==> src/rtl/riscv_pkg.sv <==
// Shared types for the branch resolution slice.
// Holds the shadow-pipeline record carried from fetch to execute.
package riscv_pkg;

    localparam int XLEN_W = 32;
    localparam logic [XLEN_W-1:0] PC_INC = 32'd4;

    typedef struct packed {
        logic              valid;
        logic [XLEN_W-1:0] pc;
        logic              pred;
    } br_rec_t;

endpackage

==> src/rtl/br_stage_reg.sv <==
// One shadow-pipeline record register.
// A kill wins over hold so a flush clears records even while stalled.
module br_stage_reg
    import riscv_pkg::*;
(
    input  logic    clk,
    input  logic    rst,
    input  logic    hold,
    input  logic    kill,
    input  br_rec_t d,
    output br_rec_t q
);

    always_ff @(posedge clk) begin
        if (rst) begin
            q <= '0;
        end else if (kill) begin
            q <= '0;
        end else if (!hold) begin
            q <= d;
        end
    end

endmodule

==> src/rtl/branch_resolve.sv <==
// Tracks predictions to execute, resolves branches, and drives
// predictor training, fetch redirect/flush and performance counters.
module branch_resolve
    import riscv_pkg::*;
#(
    parameter int XLEN  = XLEN_W,
    parameter int CNT_W = 32
) (
    input  logic             clk,
    input  logic             rst,
    input  logic             f_valid,
    input  logic [XLEN-1:0]  f_pc,
    input  logic             f_pred,
    input  logic             stall,
    input  logic             e_is_branch,
    input  logic             e_taken,
    input  logic [XLEN-1:0]  e_target,
    output logic             is_branch_prev,
    output logic             branch_taken,
    output logic [XLEN-1:0]  epc,
    output logic             redirect,
    output logic [XLEN-1:0]  redirect_pc,
    output logic             flush,
    output logic [CNT_W-1:0] br_count,
    output logic [CNT_W-1:0] mispred_count
);

    br_rec_t f_rec;
    br_rec_t d_q;
    br_rec_t e_q;

    logic            res;
    logic            mis;
    logic [XLEN-1:0] nxt_pc;

    // Fetch is on the wrong path while a flush is being signalled.
    always_comb begin
        f_rec       = '0;
        f_rec.valid = f_valid & ~flush;
        f_rec.pc    = f_pc;
        f_rec.pred  = f_pred;
    end

    br_stage_reg u_d_reg (
        .clk  (clk),
        .rst  (rst),
        .hold (stall),
        .kill (mis),
        .d    (f_rec),
        .q    (d_q)
    );

    br_stage_reg u_e_reg (
        .clk  (clk),
        .rst  (rst),
        .hold (stall),
        .kill (mis),
        .d    (d_q),
        .q    (e_q)
    );

    assign res    = e_q.valid & e_is_branch & ~stall;
    assign mis    = res & (e_taken != e_q.pred);
    assign nxt_pc = e_taken ? e_target : e_q.pc + PC_INC;
    assign flush  = redirect;

    always_ff @(posedge clk) begin
        if (rst) begin
            is_branch_prev <= 1'b0;
            branch_taken   <= 1'b0;
            redirect       <= 1'b0;
            epc            <= '0;
            redirect_pc    <= '0;
        end else begin
            is_branch_prev <= res;
            branch_taken   <= res & e_taken;
            redirect       <= mis;
            if (res) begin
                epc         <= e_q.pc;
                redirect_pc <= nxt_pc;
            end
        end
    end

    always_ff @(posedge clk) begin
        if (rst) begin
            br_count      <= '0;
            mispred_count <= '0;
        end else begin
            if (res && (br_count != '1)) begin
                br_count <= br_count + CNT_W'(1);
            end
            if (mis && (mispred_count != '1)) begin
                mispred_count <= mispred_count + CNT_W'(1);
            end
        end
    end

endmodule

==> config.mk <==
export PLATFORM = ihp-sg13g2
export DESIGN_NAME = branch_resolve
export DESIGN_NICKNAME = d
export VERILOG_FILES = /design/src/rtl/riscv_pkg.sv /design/src/rtl/br_stage_reg.sv /design/src/rtl/branch_resolve.sv
export SDC_FILE = /design/constraint.sdc
export NUM_CORES = 1
export LEC_CHECK = 0
export ABC_AREA = 1
export CAP_MARGIN = 30
export CORE_UTILIZATION = 45
export DETAILED_ROUTE_END_ITERATION = 8
export DONT_BUFFER_PORTS = 1
export GPL_ROUTABILITY_DRIVEN = 0
export HOLD_SLACK_MARGIN = 0.02
export PLACE_DENSITY_LB_ADDON = 0.3
export SYNTH_ARGS = -nofsm -noshare
export SYNTH_HDL_FRONTEND = slang
export SYNTH_SLANG_ARGS = --single-unit
==> constraint.sdc <==
create_clock -name clk -period 5.2 [get_ports clk]
set_input_delay 0.78 -clock clk [delete_from_list [all_inputs] [get_ports clk]]
set_output_delay 0.78 -clock clk [all_outputs]
set_load 0.005 [all_outputs]
==> results_dict.tcl, run 1 <==
set metrics [dict create \
    cts_tree "done" \
    min_period_over_period_pct 65.5 \
    synth-seq-cells 199 \
    yosys_warnings 1 \
    synthTopCellsByArea "dfrbpq_1 (57%), a21oi_1 (11%), nand2_1 (10%)" \
    cts_setup_buffers 0 \
    cp_max_fo 8 \
    slowest_delay_ns 0.23 \
    hold_class "reg2reg" \
    dr.pass1.iters 4 \
    wl_per_cell_um 25.7 \
    via_per_inst 5.56 \
    drv_fanout 1 \
    yosys.area.top_type "dfrbpq_1" \
    most-common-layout-cells "nand2_1 (241), a21oi_1 (204), dfrbpq_1 (199), tiehi (199), o21ai_1 (87)" \
    worstPathCellList "nand2_1 -> nor2b_1 -> nand2_2 -> nor3_2 -> nand4_1 -> nor2b_1 -> nand3_1 -> nor3_2 -> nand3_1 -> nor3_2 -> nand2b_2 -> nor3_2 -> nand2_1 -> nor3_2 -> nand3_1 -> nand2_1 -> buf_1 -> buf_1 -> nor3_1 -> nand2_1 -> nand2_1 -> nor2_1" \
    nWellTaps 0 \
    dp_slack_ns 1.80 \
    maxCapViolCount 0 \
    final_antenna_net_count 0 \
    status "finished with violations" \
    die-area_um2 53200 \
    grt_pass1_vias 7742 \
    die_y_um 231 \
    ys_seq_area_share_pct 56.6 \
    power.density_nw_per_um2 178 \
    route.metal3.wl_mm 15.7 \
    clock_sinks 199 \
    instances_no_fill 1340 \
    layout_commonest_cell "nand2_1" \
    setup_viol 0 \
    h-tree-depth 5 \
    crit_slowest_cell "nand3_1" \
    post_cts_resized 0 \
    hpwl_mm 26.7 \
    coreArea_um2 37700 \
    grt_use_total_pct 8.56 \
    violations "fanout limit" \
    cp.arrival_ns 3.65 \
    grt_pass1_wl_mm 53.4 \
    fp.dieW_um 231 \
    cts_made_buffers 49 \
    fmax_mhz 294 \
    required_ns 5.45 \
    drive_gt1_share_pct 5.15 \
    antenna_found_initial 0 \
    critPathTopFamily "simple AND/OR/NAND/NOR gates" \
    hold_viol_final 0 \
    synth.avg_cell_area_um2 15.9 \
    clock-root-buffer "buf_8" \
    ir_drop_v 0.00420 \
    clock_latency_ns 0.37 \
    start_util_pct 45.8 \
    dp.cells 1284 \
    final.setup.worst_slack_ns 1.80 \
    finalClockSkew_ns 0.00443 \
    setup_tns_ns 0 \
    ios 203 \
    row_count 51 \
    end_kind "flop" \
    holdBufCountCts 0 \
    wl_mm 34.4 \
    syn_area_um2 17200 \
    cp_num_buf_inv 2 \
    rsz0062_at_grt "false" \
    drc 0 \
    finalMaxSlewViolations 0 \
    metal4RoutedLength_um 862 \
    path_clk_slew_ns 0.03 \
    slew_headroom_pct 88.6 \
    cp-start-kind "flop" \
    synth_top_area_share_pct 56.6 \
    area_delta_synth_final_pct 17.0 \
    nets 1406 \
    period_minus_slack_ns 3.40 \
    worst-setup-path-type "reg2reg" \
    cts_buffer_depth 3 \
    utilization_pct 53.5 \
    synth_cell_type_count 28 \
    synthCells 1086 \
    wl_metal2_mm 17.8 \
    worstMarginPinSlew_ns 0.287 \
    p_leak_nw 1170 \
    drt_iter0_drc 428 \
    overflow 0 \
    grt_max_degree 70 \
    vias 7457 \
    antenna-diode-count 0 \
    io_buffers 0 \
]
-- power by group --
| part | switching [mW] | total, mW | internal [mW] |
|---|---|---|---|
| sequential | 0.0128 | 2.12 | 2.11 |
| clock | 0.465 | 1.38 | 0.917 |
| combinational | 0.0558 | 0.0775 | 0.0216 |
| total | 0.534 | 3.58 | 3.04 |
-- synth_stat cells, drive strengths merged --
master    n
nor2b    13
nand3    39
inv      79
nand4     9
and2      6
nand2b   12
xnor2    24
a21o      2
nor3     36
o21ai    87
buf      68
and3      2
nand2   245
a21oi   204
xor2      9
dfrbpq  199
nand3b    1
tiehi     1
nor2     50
-- through the flow --
stage	hold slack [ns]	power, mW	instance area [um^2]
final	0.295	3.58	20200
after global routing	0.311	3.69	20200
after CTS	0.297	3.60	20200
after detailed placement	0.287	2.21	18600
after global placement	0.287	2.21	18600
after floorplan	0.273	2.20	18700
-- cell families after synthesis --
family                 share of synthesized area [%]
AND/OR/NAND/NOR                                 19.4
AO/OA/AOI/OAI                                   15.5
flip-flops                                      56.6
buffers and inverters                           5.72
XOR/XNOR                                        2.78
other                                         0.0421
-- worst min-delay path, stage by stage, from the launching register on --
cell and delay [ns]:
dfrbpq_1 0.17, nand2_1 0.04, a21oi_1 0.05
-- layout make-up --
cell class                 instances  area (um^2)
clock buffer                      49         1500
inverter                          79          437
sequential                       199         9750
clock inverter                     7         38.1
fill                            2141        17500
tie                              199         1440
timing repair buffer              68          494
multi-input combinational        739         6490
-- sequential cells by signal, summed over array words and instances, names as in the netlist --
register        flops
is_branch_prev      1
flush               1
u_d_reg.q          34
redirect_pc        32
br_count           32
u_e_reg.q          34
mispred_count      32
epc                32
branch_taken        1
-- routing by layer --
layer | up-vias | track usage [%] | share of wire, %
Metal5 | - | 0 | 0.044
Metal4 | 4 | 0.0732 | 2.5
Metal3 | 105 | 14.0 | 46
Metal2 | 3300 | 20.9 | 52
Metal1 | 4048 | - | -
-- path summary, 6_finish.rpt --
kind,startpoint,endpoint,slack [ns],cells past startpoint
worst max-delay path,mispred_count[1],mispred_count[7],1.80,22
worst min-delay path,u_d_reg.q[19],u_e_reg.q[19],0.29,2
worst max register to register,mispred_count[1],mispred_count[7],1.80,22
worst min register to register,u_d_reg.q[19],u_e_reg.q[19],0.29,2
Power figures use the tool's default switching activity.
==> run 2, diff against run 1 <==
==> constraint.sdc (replaced) <==
create_clock -name clk -period 3 [get_ports clk]
set_input_delay 0.45 -clock clk [delete_from_list [all_inputs] [get_ports clk]]
set_output_delay 0.45 -clock clk [all_outputs]
set_load 0.005 [all_outputs]
==> results_dict.tcl, run 2 (synthesis gave the netlist of run 1 again) <==
set metrics [dict create \
    via_per_inst 5.55 \
    worstMarginPinSlew_ns 0.271 \
    top_regs "u_d_reg.q (34), u_e_reg.q (34)" \
    instances_no_fill 1393 \
    row_count 51 \
    holdWs_ns 0.135 \
    violations "fanout limit" \
    grt_pass1_vias 7550 \
    layout_commonest_cell "nand2_1" \
    wl_per_cell_um 25.6 \
    utilization_pct 54.7 \
    cts_made_buffers 49 \
    die_y_um 231 \
    maxCapViolCount 0 \
    cts_tree "done" \
    ios 203 \
    final_antenna_net_count 0 \
    hold_viol_final 0 \
    start_util_pct 45.8 \
    die-area_um2 53200 \
    grt_use_total_pct 8.48 \
    r2r_start "mispred_count[1]" \
    nets 1459 \
    hold_path_depth 1 \
    finalClockSkew_ns 0.00503 \
    dr.pass1.iters 4 \
    vias 7730 \
    wl_mm 35.7 \
    period_minus_slack_ns 2.87 \
    overflow 0 \
    slowest_delay_ns 0.23 \
    timing.rr.end "mispred_count[17]" \
    hold_path.startpoint "rst" \
    finalMaxSlewViolations 0 \
    r2r_slack_ns 0.13 \
    h-tree-depth 5 \
    power.density_nw_per_um2 301 \
    cts_buffer_depth 3 \
    worst-setup-path-type "reg2reg" \
    p_leak_nw 1160 \
    setup_viol 0 \
    slew_headroom_pct 89.2 \
    antenna_found_initial 0 \
    crit_slowest_cell "dfrbpq_1" \
    dp_slack_ns 0.0284 \
    hold_end "redirect_pc[22]" \
    drv_fanout 1 \
    status "finished with violations" \
    setup_tns_ns 0 \
    drt_iter0_drc 407 \
    cp-start-kind "flop" \
    nWellTaps 0 \
    most-common-layout-cells "nand2_1 (236), a21oi_1 (204), dfrbpq_1 (199), tiehi (199), buf_1 (117)" \
    holdBufCountCts 0 \
    grt_max_degree 70 \
    cp_max_fo 3 \
    coreArea_um2 37700 \
    fmax_mhz 349 \
    cpMostUsedCell "buf_1" \
    drc 0 \
    drive_gt1_share_pct 5.96 \
    reg2reg_depth 29 \
    path_clk_slew_ns 0.03 \
    cp_num_buf_inv 17 \
    cp.arrival_ns 3.12 \
    dp.cells 1295 \
    io_buffers 0 \
    end_kind "flop" \
    critPathTopFamily "simple AND/OR/NAND/NOR gates" \
    antenna-diode-count 0 \
    fillers 2087 \
    final.setup.worst_slack_ns 0.131 \
    ir_drop_v 0.00339 \
    required_ns 3.25 \
    clock_latency_ns 0.37 \
    fp.dieW_um 231 \
    min_period_over_period_pct 95.6 \
    area_delta_synth_final_pct 19.6 \
    clock-root-buffer "buf_8" \
    clock_sinks 199 \
    grt_pass1_wl_mm 52.6 \
    hold_class "in2reg" \
    hpwl_mm 27.1 \
]
## run 2: final cells by class
| cell class | instances | area, um^2 | share of cell area (%) |
|---|---|---|---|
| clock buffers | 49 | 1500 | 7.30 |
| clock inverters | 7 | 38.1 | 0.185 |
| inverters | 79 | 437 | 2.12 |
| multi-input cells | 739 | 6530 | 31.7 |
| flip-flops and latches | 199 | 9750 | 47.3 |
| tie cells | 199 | 1440 | 7.01 |
| repair buffers | 121 | 900 | 4.37 |
## run 2: per-layer routing
metal | wire length [um] | track usage, % | up-vias | share of wire [%]
Metal5 | 8 | 0 | - | 0.022
Metal4 | 713 | 0 | 2 | 2.0
Metal3 | 16100 | 14.0 | 135 | 45
Metal2 | 18900 | 20.6 | 3444 | 53
Metal1 | - | - | 4149 | -
## run 2: power breakdown
group / switching (mW) / total [mW] / internal [mW]
Clock: 0.808 / 2.40 / 1.59
Combinational: 0.0979 / 0.136 / 0.0376
Sequential: 0.0219 / 3.67 / 3.65
Total: 0.928 / 6.21 / 5.28
## run 2: stage by stage
| step | power, mW | instance area, um^2 |
|---|---|---|
| after global placement | 3.83 | 18700 |
| after detailed placement | 3.84 | 18700 |
| after floorplan | 3.82 | 18700 |
| after CTS | 6.24 | 20300 |
| after global routing | 6.38 | 20600 |
| final | 6.21 | 20600 |
## run 2: worst max path at each step
| stage | startpoint | endpoint | cells past startpoint |
|---|---|---|---|
| after floorplan | br_count[0] | br_count[14] | 24 |
| final | mispred_count[1] | mispred_count[17] | 29 |
| after detailed placement | br_count[1] | br_count[7] | 24 |
| after global placement | br_count[1] | br_count[17] | 25 |
| after global routing | mispred_count[1] | mispred_count[17] | 29 |
| after CTS | br_count[1] | br_count[7] | 24 |
## run 2: timing repair
| action | in CTS | in global routing |
|---|---|---|
| setup buffers | 0 | 42 |
| resized for setup | 0 | 12 |
| endpoints found under the setup margin | 0 | 56 |
==> run 3, diff against run 2 <==
--- a/config.mk
+++ b/config.mk
@@ -5,8 +5,6 @@
 export SDC_FILE = /design/constraint.sdc
 export NUM_CORES = 1
 export LEC_CHECK = 0
-export ABC_AREA = 1
-export CAP_MARGIN = 30
 export CORE_UTILIZATION = 45
 export DETAILED_ROUTE_END_ITERATION = 8
 export DONT_BUFFER_PORTS = 1
==> results_dict.tcl, run 3 <==
set metrics [dict create \
    dp_slack_ns 0.965 \
    hold_class "in2reg" \
    nets 1430 \
    synth-seq-cells 199 \
    crit_start "br_count[24]" \
    cts_made_buffers 49 \
    regArea_um2 9750 \
    slew_headroom_pct 85.2 \
    combPwrFrac_pct 1.9 \
    ir_drop_v 0.00577 \
    grt_use_total_pct 8.71 \
    holdBufCountCts 0 \
    p_total_mw 6.19 \
    row_count 53 \
    dpl-instance-area_um2 19600 \
    via_per_inst 5.90 \
    nWellTaps 0 \
    setup_viol 0 \
    stdcell_area_um2 21200 \
    final_antenna_net_count 0 \
    muxShareOfSynthArea_pct 1.35 \
    worstMarginPinSlew_ns 0.371 \
    required_ns 3.25 \
    cp.arrival_ns 2.06 \
    post_cts_resized 0 \
    r2r_slack_ns 1.18 \
    holdWs_ns 0.145 \
    status "finished with violations" \
    ios 203 \
    clock_latency_ns 0.37 \
    dr.pass1.iters 6 \
    clock_sinks 199 \
    rsz0062_at_grt "false" \
    clock-root-buffer "buf_8" \
    wl_mm 37.7 \
    fp.dieW_um 239 \
    cp-start-kind "flop" \
    dp.cells 1308 \
    ys_seq_area_share_pct 51.9 \
    timing.rr.end "br_count[11]" \
    die-area_um2 57300 \
    yosys.area.top_type "dfrbpq_1" \
    grt_pass1_wl_mm 57.8 \
    hold_viol_final 0 \
    overflow 0 \
    wl_per_cell_um 27.6 \
    cts_tree "done" \
    top_regs "u_d_reg.q (34), u_e_reg.q (34)" \
    multi_input_area_um2 7940 \
    synth_xor_area_share_pct 2.70 \
    synth.most_common_cell "dfrbpq_1" \
    yosys_warnings 1 \
    p_leak_nw 1330 \
    synthTopCellsByCount "dfrbpq_1 (199), a21oi_1 (160), nand2_1 (129)" \
    endpoint "br_count[11]" \
    antenna_found_initial 0 \
    syn_area_um2 18800 \
    period_minus_slack_ns 1.82 \
    drive_gt1_share_pct 4.25 \
    cts_setup_buffers 0 \
    seqPwrFrac_pct 59.2 \
    drv_fanout 1 \
    most-common-layout-cells "dfrbpq_1 (199), tiehi (199), a21oi_1 (160)" \
    clockPowerShare_pct 38.9 \
    fillers 2280 \
    start_util_pct 46.0 \
    violations "fanout limit" \
    vias 8054 \
    cts_buffer_depth 3 \
    fmax_mhz 551 \
    ys.flop_type "dfrbpq_1" \
    synthCells 1172 \
    maxCapViolCount 0 \
    drc 0 \
    synth-simple-area-share_pct 26.5 \
    synth-compound-area-share_pct 11.7 \
    r2r_start "br_count[24]" \
    utilization_pct 51.8 \
    area_delta_synth_final_pct 12.6 \
    path_clk_slew_ns 0.03 \
    die_y_um 239 \
    worst-setup-path-type "reg2reg" \
    cp_max_fo 8 \
    setup_tns_ns 0 \
    hpwl_mm 29.0 \
    grt_max_degree 139 \
    min_period_over_period_pct 60.5 \
    finalMaxSlewViolations 0 \
    synthTopCellsByArea "dfrbpq_1 (52%), a21oi_1 (7.7%), nand2_1 (5.0%)" \
    reg2reg_depth 7 \
    grt_pass1_vias 8009 \
    switching_power_mw 0.916 \
    finalClockSkew_ns 0.00688 \
    end_kind "flop" \
    intPower_mw 5.27 \
    synth.avg_cell_area_um2 16.0 \
    synth_top_area_share_pct 51.9 \
    switching_share_pct 14.8 \
    final.setup.worst_slack_ns 1.18 \
    antenna-diode-count 0 \
    instances_no_fill 1364 \
    synth_comb_area_leader "simple AND/OR/NAND/NOR gates" \
    h-tree-depth 5 \
    synth_cell_type_count 33 \
    io_buffers 0 \
    power.density_nw_per_um2 293 \
    drt_iter0_drc 416 \
    coreArea_um2 40900 \
]
-- run 3: cell types whose count changed after synthesis, sizes merged, moves of 33 or more --
cell,change
a21oi,-42
buf,+43
inv,-56
nand2,-115
nor2,+71
nor2b,+70
o21ai,-33
-- run 3: final cells by class --
| class | instances | share of cell area (%) |
|---|---|---|
| Inverter | 23 | 0.592 |
| Clock buffer | 49 | 7.11 |
| Multi-Input combinational cell | 838 | 37.5 |
| Tie cell | 199 | 6.83 |
| Timing Repair Buffer | 49 | 1.68 |
| Clock inverter | 7 | 0.180 |
| Sequential cell | 199 | 46.1 |
-- run 3: how the worst min path moves through the flow --
stage,cells after the start,from,slack [ns],end
3_5_place_dp,2,u_d_reg.q[20],0.30,u_d_reg.q[20]
5_1_grt,1,rst,0.18,mispred_count[1]
3_3_place_gp,2,u_d_reg.q[33],0.29,u_d_reg.q[33]
4_1_cts,1,rst,0.17,mispred_count[23]
6_report,1,rst,0.15,epc[30]
2_1_floorplan,2,redirect_pc[11],0.27,redirect_pc[11]
-- run 3: layer usage --
layer,routed length [um],vias up,GRT usage (%)
Metal2,18600,3609,20.3
Metal1,-,4324,-
Metal5,0,-,0
Metal3,18000,121,14.8
Metal4,977,0,0.396
-- run 3: worst max-delay path, cell delays in order (launching register included) --
cell      delay, ns
dfrbpq_1       0.26
nand4_1        0.31
or3_1          0.24
nor3_1         0.25
buf_1          0.22
buf_1          0.18
nor2_1         0.09
mux2_1         0.14
-- run 3: power groups by stage --
stage               sequential [mW]  combinational (mW)  clock (mW)
finish                         3.66               0.118        2.41
floorplan                      3.68               0.137           0
CTS                            3.66               0.115        2.45
global route                   3.66               0.137        2.56
global placement               3.70               0.113           0
detailed placement             3.70               0.115           0
-- run 3: cell families (layout without fill, tap and decap cells) --
family / Yosys count / in the layout
buffers and inverters: 134 / 128
multiplexers: 14 / 14
AND/OR/NAND/NOR: 556 / 556
other: 1 / 199
flip-flops: 199 / 199
AO/OA/AOI/OAI: 233 / 233
XOR/XNOR: 35 / 35
